[src/rtl/instr_fetch_unit.sv]
// Instruction fetch stage: holds the PC, issues one outstanding word read at a
// time, buffers returned words in a 2-entry queue and hands them to decode.
// Fetch pauses after a BEQ/BNEQ until the branch is resolved or redirected.
module instr_fetch_unit #(
   parameter logic [63:0] RESET_PC = 64'h0,
   parameter logic [63:0] PC_STEP  = 64'd1
) (
   input  logic        clk,
   input  logic        rst,
   output logic        mem_req,
   output logic [63:0] mem_addr,
   input  logic        mem_ack,
   input  logic [63:0] mem_rdata,
   output logic        ir_valid,
   output logic [63:0] IR,
   output logic [63:0] ir_pc,
   input  logic        ir_ready,
   input  logic        redirect,
   input  logic [63:0] redirect_pc,
   input  logic        br_resolved
);

   localparam int DEPTH = 2;

   typedef enum logic [1:0] {IDLE, REQ, DISCARD} state_t;

   state_t      state_reg, state_next;
   logic [63:0] pc_reg, pc_next;
   logic [63:0] discard_addr_reg, discard_addr_next;
   logic [1:0]  count_reg, count_next;
   logic        br_hold_reg, br_hold_next;
   logic        rd_ptr_reg, rd_ptr_next;
   logic        wr_ptr_reg, wr_ptr_next;
   logic        enq, deq, is_branch;

   logic [63:0] slot_ir [DEPTH];
   logic [63:0] slot_pc [DEPTH];

   // Queue storage: each slot captures {word, pc} when it is the tail and a
   // word arrives. Cleared on reset so IR/ir_pc read as zero afterwards.
   generate
      for (genvar gi = 0; gi < DEPTH; gi++) begin : g_entry
         logic [63:0] ir_entry_reg;
         logic [63:0] pc_entry_reg;

         // load this slot on an enqueue aimed at it
         always_ff @(posedge clk) begin
            if (rst) begin
               ir_entry_reg <= '0;
               pc_entry_reg <= '0;
            end else if (enq && (wr_ptr_reg == 1'(gi))) begin
               ir_entry_reg <= mem_rdata;
               pc_entry_reg <= pc_reg;
            end
         end

         assign slot_ir[gi] = ir_entry_reg;
         assign slot_pc[gi] = pc_entry_reg;
      end
   endgenerate

   assign ir_valid = (count_reg != 2'd0);
   assign IR       = slot_ir[rd_ptr_reg];
   assign ir_pc    = slot_pc[rd_ptr_reg];
   assign mem_req  = (state_reg == REQ) || (state_reg == DISCARD);
   // In DISCARD the read in flight belongs to the pre-redirect address.
   assign mem_addr = (state_reg == DISCARD) ? discard_addr_reg : pc_reg;

   // Next-state, queue bookkeeping and PC update; redirect overrides all.
   always_comb begin
      enq               = (state_reg == REQ) && mem_ack && !redirect;
      deq               = ir_valid && ir_ready && !redirect;
      is_branch         = (mem_rdata[63:58] == 6'h04) || (mem_rdata[63:58] == 6'h05);
      state_next        = state_reg;
      pc_next           = pc_reg;
      discard_addr_next = discard_addr_reg;
      br_hold_next      = br_hold_reg;
      rd_ptr_next       = rd_ptr_reg;
      wr_ptr_next       = wr_ptr_reg;
      count_next        = count_reg + 2'(enq) - 2'(deq);

      if (enq) begin
         wr_ptr_next = ~wr_ptr_reg;
         pc_next     = pc_reg + PC_STEP;
      end
      if (deq) begin
         rd_ptr_next = ~rd_ptr_reg;
      end
      if (br_resolved) begin
         br_hold_next = 1'b0;
      end

      if (redirect) begin
         count_next   = 2'd0;
         rd_ptr_next  = 1'b0;
         wr_ptr_next  = 1'b0;
         br_hold_next = 1'b0;
         pc_next      = redirect_pc;
         if ((state_reg == REQ || state_reg == DISCARD) && !mem_ack) begin
            // read still in flight: let it finish, then throw it away
            state_next = DISCARD;
            if (state_reg == REQ) begin
               discard_addr_next = pc_reg;
            end
         end else begin
            state_next = REQ;
         end
      end else begin
         case (state_reg)
            IDLE: begin
               if (count_next != 2'd2 && !br_hold_reg) begin
                  state_next = REQ;
               end
            end
            REQ: begin
               if (mem_ack) begin
                  if (is_branch) begin
                     br_hold_next = 1'b1;
                     state_next   = IDLE;
                  end else if (count_next == 2'd2) begin
                     state_next = IDLE;
                  end
               end
            end
            DISCARD: begin
               if (mem_ack) begin
                  state_next = REQ;
               end
            end
            default: state_next = IDLE;
         endcase
      end
   end

   // State register with synchronous reset.
   always_ff @(posedge clk) begin
      if (rst) begin
         state_reg        <= IDLE;
         pc_reg           <= RESET_PC;
         discard_addr_reg <= RESET_PC;
         count_reg        <= 2'd0;
         br_hold_reg      <= 1'b0;
         rd_ptr_reg       <= 1'b0;
         wr_ptr_reg       <= 1'b0;
      end else begin
         state_reg        <= state_next;
         pc_reg           <= pc_next;
         discard_addr_reg <= discard_addr_next;
         count_reg        <= count_next;
         br_hold_reg      <= br_hold_next;
         rd_ptr_reg       <= rd_ptr_next;
         wr_ptr_reg       <= wr_ptr_next;
      end
   end

endmodule

[config.mk]
export PLATFORM = asap7
export DESIGN_NAME = instr_fetch_unit
export DESIGN_NICKNAME = d
export VERILOG_FILES = /design/src/rtl/instr_fetch_unit.sv
export SDC_FILE = /design/constraint.sdc
export NUM_CORES = 1
export LEC_CHECK = 0
export ABC_AREA = 1
export BUFFER_PORTS_ARGS = -buffer_cell BUFx4_ASAP7_75t_R
export CAP_MARGIN = 20
export CORE_MARGIN = 1
export CORE_UTILIZATION = 30
export CORNER = TC
export CTS_BUF_LIST = BUFx4_ASAP7_75t_R BUFx8_ASAP7_75t_R BUFx16f_ASAP7_75t_R
export DETAILED_ROUTE_END_ITERATION = 16
export PLACE_DENSITY_LB_ADDON = 0.15
export REMOVE_ABC_BUFFERS = 1
export SLEW_MARGIN = 20
export SYNTH_ARGS = -nofsm -noshare
export SYNTH_HDL_FRONTEND = slang
export SYNTH_SLANG_ARGS = --single-unit
[constraint.sdc]
# times in ps, capacitances in fF
create_clock -name clk -period 290 [get_ports clk]
set_input_delay 14.5 -clock clk [delete_from_list [all_inputs] [get_ports clk]]
set_output_delay 14.5 -clock clk [all_outputs]
set_load 1 [all_outputs]
==> results of run 1 <==
[metrics by stage]
stage	power, mW	instance area (um^2)	hold WS [ps]
floorplan	2.22	283	9.21
global placement	2.43	346	49.3
detailed placement	2.44	346	49.7
CTS	3.87	407	0.0766
global route	4.04	438	0.627
finish	3.93	438	4.31
[per-layer routing]
metal  track usage [%]  vias to the layer above  wire length, um
M1                   -                    10032                -
M2                22.6                    14526             4030
M5                1.43                        0              208
M4                2.04                      203              736
M7                   0                        -                0
M3                18.3                     1319             4610
M6                   0                        0                0
[layout make-up]
type	instances	area share [%]
Clock inverter	13	0.363
Sequential cell	391	26.0
Tap cell	291	1.94
Timing Repair Buffer	1147	28.5
Clock buffer	33	2.10
Multi-Input combinational cell	1527	37.6
Inverter	346	3.53
[placed cells by master (no fill, tap or decap), drive strengths merged, types with 34 or more instances in the layout]
cell type and instances:
OAI21 34, OA211 199, AOI21 189, BUF 1180, AO21 336, INV 357
DFFHQN 391, AND3 45, AOI22 36, NOR2 281, NAND2 254
[power by group through the flow]
| stage | clock network [mW] | registers (mW) | logic (mW) |
|---|---|---|---|
| 6_report | 1.33 | 1.74 | 0.869 |
| 3_5_place_dp | 0 | 1.79 | 0.646 |
| 3_3_place_gp | 0 | 1.79 | 0.644 |
| 2_1_floorplan | 0 | 1.81 | 0.408 |
| 4_1_cts | 1.35 | 1.74 | 0.784 |
| 5_1_grt | 1.40 | 1.73 | 0.909 |
[cells by family (layout without fill, tap and decap cells)]
family / Yosys count / count (layout) / share of synthesized area, %
AO/OA/AOI/OAI: 845 / 845 / 29.8
XOR/XNOR: 8 / 8 / 0.427
buffers and inverters: 584 / 1539 / 11.1
flip-flops: 391 / 391 / 37.9
AND/OR/NAND/NOR: 674 / 674 / 20.8
[what timing repair did]
| action | in CTS | in global routing |
|---|---|---|
| hold buffers | 442 | 4 |
| setup buffers | 27 | 74 |
| pin swaps | 20 | 93 |
| cloned | 26 | 51 |
| setup endpoints to repair | 389 | 510 |
| endpoints found under the hold margin | 211 | 4 |
| resized for setup | 273 | 383 |
[worst min-delay path: stages]
cell and delay (ps):
BUFx2 15, BUFx4 24, BUFx2 19, AO22x1 20, OA21x2 22
[worst min path at each step]
stage                     cells past startpoint            start  slack (ps)                                  endpoint
after floorplan                               1              rst           9                   pc_reg[10]$_SDFFE_PP0P_
after global placement                        3  redirect_pc[47]          49                   pc_reg[47]$_SDFFE_PP0P_
after detailed placement                      3  redirect_pc[34]          50                   pc_reg[34]$_SDFFE_PP0P_
after CTS                                     6    mem_rdata[59]        0.08  g_entry[0].ir_entry_reg[59]$_SDFFE_PP0P_
after global routing                          6    mem_rdata[59]         0.6  g_entry[0].ir_entry_reg[59]$_SDFFE_PP0P_
final                                         5  redirect_pc[27]           4                   pc_reg[27]$_SDFFE_PP0P_
==> flow_metrics.py, run 1 <==
metrics = {
    "detailed_routing": {
        "postRouteAntennaNets": 0,
        "vias": 26080,
        "drtPass1Iterations": 4,
        "drcViolationCount": 0,
        "drt_iter0_drc": 451,
        "vias_per_cell": 6.96,
        "wirelength_um": 9580,
        "wl_per_cell_um": 2.56,
    },
    "timing": {
        "fin_worst_skew_ps": 13.9,
        "setup_tns_ps": -11836,
        "tightest_slew_ps": 187,
        "finalHoldViolations": 0,
        "slew_violations": 0,
        "finalSetupViolCount": 343,
        "fmaxAchievable_mhz": 2860,
        "rsz0062_at_grt": "yes",
        "slew-limit-headroom_pct": 41.6,
        "setup_ws_ps": -59.8,
        "fin_crit_ps": 350,
        "period_share_pct": 121,
    },
    "cells_and_area": {
        "syn_to_final_growth_pct": 45.6,
        "layout.nets": 3573,
        "seq_area_um2": 114,
        "fin_cells": 3748,
        "final_layout_size_suffix_gt1_share_pct": 48.2,
        "antennaDiodeCount": 0,
        "multiInputGateArea_um2": 165,
        "fill_cells": 4984,
        "postLayoutCoreUtil_pct": 44.3,
    },
    "clock_network": {
        "cts_max_level": 1,
        "numCtsBuffers": 26,
        "cts_buffer_depth": 3,
        "clkSinkCount": 391,
        "clk_pin_slew_ps": 19,
        "clock_latency_ps": 103,
        "cts_tree": "built",
        "cts-root-buf": "BUFx8",
    },
    "worst_setup_path": {
        "cp.depth": 6,
        "end_kind": "primary output",
        "reg2reg_from": "state_reg[0]$_SDFFE_PP0P_",
        "crit_chain": "BUFx12f, BUFx12f, BUFx12f, NOR2x2, AO21x1, BUFx4f",
        "worstPathArrival_ps": 335,
        "cp_slowest_cell": "DFFHQNx3",
        "endpoint": "ir_pc[54]",
        "max_stage_delay_ps": 81,
        "crit_path_start_kind": "flop",
        "crit_type": "reg2out",
        "crit_path_frequent_cell": "BUFx12f",
        "crit_family": "buffers and inverters",
        "crit_buf_inv": 4,
        "critPathMaxFanout": 5,
        "ff2ff_path_depth": 10,
        "rrSetupSlack_ps": -29,
        "critPathLaunch": "rd_ptr_reg$_SDFFE_PP0P_",
        "worstPathRequired_ps": 276,
        "worstReg2RegEnd": "g_entry[0].pc_entry_reg[30]$_SDFFE_PP0P_",
    },
    "global_route": {
        "grt_pass1_wl_um": 13300,
        "grt_pass1_vias": 23558,
        "grt_start_max_net_pins": 58,
        "grt.overflow.total": 0,
        "grt_util_all_layers_pct": 9.15,
    },
    "synthesis": {
        "ys.flop_type": "DFFHQNx1",
        "synthTopCellsByCount": "391 x DFFHQNx1, 344 x INVx1, 336 x AO21x1",
        "yosys-top-cells-area": "DFFHQNx1 38%, AO21x1 9.8%, NOR2x1 8.0%, OA211x2 7.7%, AOI21x1 7.3%",
        "yosysWarnings": 1,
        "ys_seq_area_share_pct": 37.9,
        "synth_area_per_cell_um2": 0.120,
        "ys_ff_latch": 391,
        "yosysMostFrequentCell": "DFFHQNx1",
        "synthCells": 2502,
        "yosysTopAreaCell": "DFFHQNx1",
        "synth_area_um2": 301,
        "synthArstFlopShare_pct": 0,
        "synth_top_area_share_pct": 37.9,
        "synth_cell_types": 34,
    },
    "power_and_ir_drop": {
        "seq_power_share_pct": 44.1,
        "p_leak_nw": 501,
        "powerDensity_nw_per_um2": 8990,
        "switching_share_pct": 27.2,
        "internal_power_mw": 2.87,
        "combPwrFrac_pct": 22.1,
        "vdd.ir_drop.worst_mv": 3.83,
        "pwr-share-clk_pct": 33.8,
        "power_switching_mw": 1.07,
    },
    "flow_run": {
        "maxCapViolCount": 0,
    },
    "run_status": {
        "status": "finished with violations",
        "violations": "setup timing",
    },
    "placed_design": {
        "port_buffers": 327,
        "dp_hpwl_um": 6040,
        "place_ws_ps": -33.6,
        "dp.cells": 3089,
        "place_congestion": 0.548,
    },
    "die": {
        "core-area_um2": 989,
        "die_h_um": 33.7,
        "start_util_pct": 30.4,
        "ios": 328,
        "rows": 116,
        "die_w_um": 33.7,
        "die-area_um2": 1130,
    },
    "hold_path": {
        "holdCritPathClass": "in2reg",
    },
}
Power figures use the tool's default switching activity.
==> run 2, diff against run 1 <==
Settings changed: CAP_MARGIN 20 to 30, PLACE_DENSITY set to 0.52, PLACE_DENSITY_LB_ADDON 0.15 to not set.
==> run 2 against run 1 <==
The run still ends with setup timing unresolved. Sequential share of layout area shrank 0.054 points. Hold slack worse by 1.4 ps. Global-route usage increased by 0.15 points. Count of clock-buffer cells in the layout increased by 1. Combinational power decreased by 1%. Setup slack worse by 14 ps. Power is 1.2% lower. Die area stayed put.
==> flow_metrics.py, run 2 (synthesized netlist as in run 1, its figures left out) <==
metrics = {
    "clock_network": {
        "clkSinkCount": 391,
        "clock_latency_ps": 100,
        "numCtsBuffers": 25,
        "cts_max_level": 1,
        "clk_pin_slew_ps": 20,
        "cts_tree": "built",
        "cts-root-buf": "BUFx8",
        "cts_buffer_depth": 3,
    },
    "timing": {
        "finalHoldViolations": 0,
        "period_share_pct": 126,
        "rsz0062_at_grt": "yes",
        "fin_worst_skew_ps": 11.7,
        "setup_ws_ps": -74.0,
        "slew-limit-headroom_pct": 48.3,
        "fin_crit_ps": 364,
        "hold_slack_ps": 2.89,
        "slew_violations": 0,
        "fmaxAchievable_mhz": 2750,
        "setup_tns_ps": -14275,
        "tightest_slew_ps": 165,
        "finalSetupViolCount": 485,
    },
    "power_and_ir_drop": {
        "combPwrFrac_pct": 22.0,
        "pwr-share-clk_pct": 33.4,
        "switching_share_pct": 26.7,
        "powerDensity_nw_per_um2": 8860,
        "seq_power_share_pct": 44.6,
        "power_switching_mw": 1.04,
        "p_leak_nw": 513,
        "vdd.ir_drop.worst_mv": 4.52,
        "internal_power_mw": 2.85,
    },
    "detailed_routing": {
        "postRouteAntennaNets": 0,
        "drtPass1Iterations": 4,
        "drt_iter0_drc": 437,
        "wl_per_cell_um": 2.61,
        "vias_per_cell": 7.07,
        "wirelength_um": 9710,
        "vias": 26348,
        "drcViolationCount": 0,
    },
    "die": {
        "start_util_pct": 30.4,
        "die_w_um": 33.7,
        "core-area_um2": 989,
        "die_h_um": 33.7,
        "rows": 116,
        "ios": 328,
        "die-area_um2": 1130,
    },
    "cells_and_area": {
        "layout_commonest_cell": "BUFx2",
        "final_layout_size_suffix_gt1_share_pct": 47.3,
        "antennaDiodeCount": 0,
        "layout.nets": 3551,
        "fill_cells": 4857,
        "syn_to_final_growth_pct": 45.9,
        "final_cell_mix": "415 x BUFx2, 390 x DFFHQNx1, 340 x INVx1",
    },
    "global_route": {
        "grt.overflow.total": 0,
        "use_m2_pct": 23.3,
        "grt_util_all_layers_pct": 9.30,
        "grt_pass1_wl_um": 13500,
        "top_usage_layer": "M2",
        "grt_pass1_vias": 23417,
        "use_m4_pct": 2.21,
        "grt_start_max_net_pins": 69,
        "m3_usage_pct": 18.5,
    },
    "placed_design": {
        "place_ws_ps": -0.516,
        "place_congestion": 0.567,
        "port_buffers": 327,
        "dp_hpwl_um": 6170,
    },
    "worst_setup_path": {
        "crit_type": "reg2out",
        "critPathMaxFanout": 9,
        "end_kind": "primary output",
        "ff2ff_path_depth": 10,
        "crit_path_frequent_cell": "BUFx12f",
        "worstPathRequired_ps": 276,
        "crit_path_start_kind": "flop",
        "crit_chain": "BUFx3, INVx3, BUFx6f, NOR2x2, BUFx12f, BUFx12f, NOR2x1, AO21x1, BUFx4",
        "cp_slowest_cell": "DFFHQNx1",
        "worstPathArrival_ps": 349,
        "max_stage_delay_ps": 57,
    },
    "run_status": {
        "status": "finished with violations",
        "violations": "setup timing",
    },
    "hold_path": {
        "holdCritPathClass": "in2reg",
        "holdPathStages": 5,
    },
    "flow_run": {
        "maxCapViolCount": 0,
    },
}
-- run 2: metrics by stage --
step | instances | area [um^2] | power, mW | utilization [%]
2_1_floorplan | 2264 | 283 | 2.22 | -
3_3_place_gp | 3121 | 348 | 2.44 | 35.2
3_5_place_dp | 3121 | 348 | 2.44 | 35.2
4_1_cts | 3632 | 412 | 3.84 | 41.7
5_1_grt | 3725 | 439 | 3.99 | 44.4
6_report | 3725 | 439 | 3.89 | 44.4
-- run 2: what timing repair did --
| item | in CTS | in global routing |
|---|---|---|
| pin swaps | 42 | 67 |
| setup buffers | 26 | 52 |
| endpoints found under the setup margin | 262 | 495 |
| hold buffers | 406 | 8 |
| resized for setup | 406 | 358 |
| gates cloned | 35 | 43 |
| endpoints found under the hold margin | 212 | 8 |
-- run 2: power by group through the flow --
stage | Clock, mW | Sequential, mW | Combinational [mW]
5_1_grt | 1.36 | 1.73 | 0.892
3_3_place_gp | 0 | 1.79 | 0.651
4_1_cts | 1.31 | 1.74 | 0.789
2_1_floorplan | 0 | 1.81 | 0.408
6_report | 1.30 | 1.73 | 0.856
3_5_place_dp | 0 | 1.79 | 0.654
-- run 2: area by class of cell --
cell class,count,area [um^2],share of cell area (%)
Clock buffer,34,9.23,2.10
Clock inverter,10,1.05,0.239
Inverter,346,15.7,3.58
Multi-Input combinational cell,1527,163,37.2
Sequential cell,391,114,26.0
Tap cell,291,8.49,1.93
Timing Repair Buffer,1126,127,29.0
-- run 2: metal layers --
layer	part of all wire, %	wire length, um
M4	9.2	894
M3	48	4640
M5	1.8	176
M6	0	0
M2	41	4000
M7	0	0
-- run 2: final timing paths --
check,startpoint,to,slack [ps]
worst max-delay path,state_reg[0]$_SDFFE_PP0P_,mem_addr[13],-74
worst min register to register,g_entry[1].pc_entry_reg[19]$_SDFFE_PP0P_,g_entry[1].pc_entry_reg[19]$_SDFFE_PP0P_,54
worst max register to register,state_reg[0]$_SDFFE_PP0P_,g_entry[1].ir_entry_reg[18]$_SDFFE_PP0P_,-29
worst min-delay path,redirect_pc[35],pc_reg[35]$_SDFFE_PP0P_,3
-- run 2: critical path: cells and delay by family (launching register included) --
kind	cells	cell delay (ps)
buffers and inverters	6	127
flip-flops	1	57
AND/OR/NAND/NOR	2	30
AO/OA/AOI/OAI	1	24
==> run 3, diff against run 2 <==
Settings changed: REMOVE_ABC_BUFFERS 1 to not set.
==> run 3 against run 2 <==
The run still ends with setup timing unresolved. Clock power about the same. Via count down 2.1%. Power up 0.33%. Design area down 1.2%. Fmax down 1.1%. Critical path depth unchanged. Sequential share of layout area up 0.31 points. Register-to-register slack better by 5 ps. Clock skew down 0.83 ps. Routed wire length down 2.7%. Largest cell class unchanged.
==> flow_metrics.py, run 3 (synthesized netlist as in run 1, its figures left out) <==
metrics = {
    "timing": {
        "slew_violations": 0,
        "finalHoldViolations": 0,
        "fmaxAchievable_mhz": 2720,
        "setup_ws_ps": -78.1,
        "setup_tns_ps": -10495,
        "tightest_slew_ps": 207,
        "finalSetupViolCount": 365,
        "period_share_pct": 127,
        "rsz0062_at_grt": "yes",
        "fin_crit_ps": 368,
        "slew-limit-headroom_pct": 35.3,
        "fin_worst_skew_ps": 10.9,
        "hold_slack_ps": 4.27,
    },
    "detailed_routing": {
        "drtPass1Iterations": 4,
        "wl_per_cell_um": 2.56,
        "drcViolationCount": 0,
        "vias_per_cell": 6.98,
        "drt_iter0_drc": 431,
        "wirelength_um": 9440,
        "vias": 25801,
        "postRouteAntennaNets": 0,
    },
    "worst_setup_path": {
        "critPathMaxFanout": 8,
        "crit_path_frequent_cell": "BUFx12f",
        "crit_chain": "BUFx3, INVx3, BUFx6f, NOR2x2, BUFx12f, BUFx12f, NOR2x1, AO21x1, BUFx4",
        "crit_type": "reg2out",
        "worstPathArrival_ps": 354,
        "cp_slowest_cell": "DFFHQNx1",
        "worstPathRequired_ps": 276,
        "ff2ff_path_depth": 11,
        "end_kind": "primary output",
        "max_stage_delay_ps": 56,
        "crit_path_start_kind": "flop",
    },
    "die": {
        "rows": 116,
        "start_util_pct": 30.4,
        "die-area_um2": 1130,
        "die_w_um": 33.7,
        "ios": 328,
        "die_h_um": 33.7,
        "core-area_um2": 989,
    },
    "placed_design": {
        "port_buffers": 327,
        "place_ws_ps": -8.35,
        "place_congestion": 0.559,
        "dp.cells": 3103,
        "dpl_cell_area_um2": 349,
        "dp_hpwl_um": 6100,
    },
    "cells_and_area": {
        "final_layout_size_suffix_gt1_share_pct": 48.2,
        "antennaDiodeCount": 0,
        "seq_area_um2": 114,
        "syn_to_final_growth_pct": 44.2,
        "fin_cells": 3695,
        "final_cell_area_um2": 434,
        "layout_commonest_cell": "BUFx2",
        "layout.nets": 3520,
        "final_cell_mix": "428 x BUFx2, 388 x DFFHQNx1, 337 x INVx1",
        "postLayoutCoreUtil_pct": 43.8,
        "multiInputGateArea_um2": 166,
        "fill_cells": 4869,
    },
    "run_status": {
        "violations": "setup timing",
        "status": "finished with violations",
    },
    "global_route": {
        "use_m2_pct": 23.1,
        "top_usage_layer": "M2",
        "grt_util_all_layers_pct": 9.34,
        "grt_start_max_net_pins": 108,
        "grt.overflow.total": 0,
        "grt_pass1_vias": 23581,
        "use_m4_pct": 2.32,
        "grt_pass1_wl_um": 13700,
        "m3_usage_pct": 18.5,
    },
    "clock_network": {
        "numCtsBuffers": 24,
        "cts-root-buf": "BUFx8",
        "cts_tree": "built",
        "clock_latency_ps": 98,
        "clk_pin_slew_ps": 18,
        "clkSinkCount": 391,
        "cts_max_level": 1,
        "cts_buffer_depth": 3,
    },
    "hold_path": {
        "holdPathStages": 5,
        "holdCritPathClass": "in2reg",
    },
    "synthesis": {
        "syn_nets": 2636,
    },
    "power_and_ir_drop": {
        "p_leak_nw": 491,
        "power_mw": 3.90,
        "powerDensity_nw_per_um2": 8990,
        "vdd.ir_drop.worst_mv": 4.64,
    },
    "flow_run": {
        "maxCapViolCount": 0,
    },
}
==> run 3: layer usage <==
layer,up-vias,wire length (um)
M6,0,0
M5,2,199
M1,9923,-
M3,1455,4500
M4,188,842
M7,-,0
M2,14233,3900
==> run 3: worst paths after layout <==
| kind | startpoint | end | slack, ps |
|---|---|---|---|
| setup / recovery | state_reg[0]$_SDFFE_PP0P_ | mem_addr[21] | -78 |
| hold / removal | redirect_pc[21] | pc_reg[21]$_SDFFE_PP0P_ | 4 |
| setup reg to reg | state_reg[1]$_SDFFE_PP0P_ | discard_addr_reg[13]$_SDFFE_PP0P_ | -24 |
| hold reg to reg | g_entry[1].pc_entry_reg[3]$_SDFFE_PP0P_ | g_entry[1].pc_entry_reg[3]$_SDFFE_PP0P_ | 54 |
==> run 3: what timing repair did <==
action / CTS / global route
setup endpoints to repair: 235 / 441
setup buffers: 30 / 41
hold endpoints to repair: 218 / 5
resized for setup: 435 / 221
pin swaps: 54 / 118
hold buffers: 423 / 5
cloned: 32 / 24
==> run 3: area by class of cell <==
type	instances	share of cell area (%)
flip-flops and latches	391	26.3
well taps	291	1.96
inverters	346	3.57
clock inverters	7	0.0975
repair buffers	1096	27.6
clock buffers	37	2.27
multi-input cells	1527	38.3
==> run 3: worst max-delay path: cells and delay by family (launching register included) <==
family | cells | cell delay, ps
buf+inv | 6 | 125
simple gates | 2 | 33
flops | 1 | 56
compound gates | 1 | 22
==> run 3: where the power goes <==
part / internal [mW] / switching [mW] / leakage [nW]
Combinational: 0.463 / 0.388 / 389
Sequential: 1.70 / 0.0345 / 86.7
Clock: 0.711 / 0.604 / 15.5
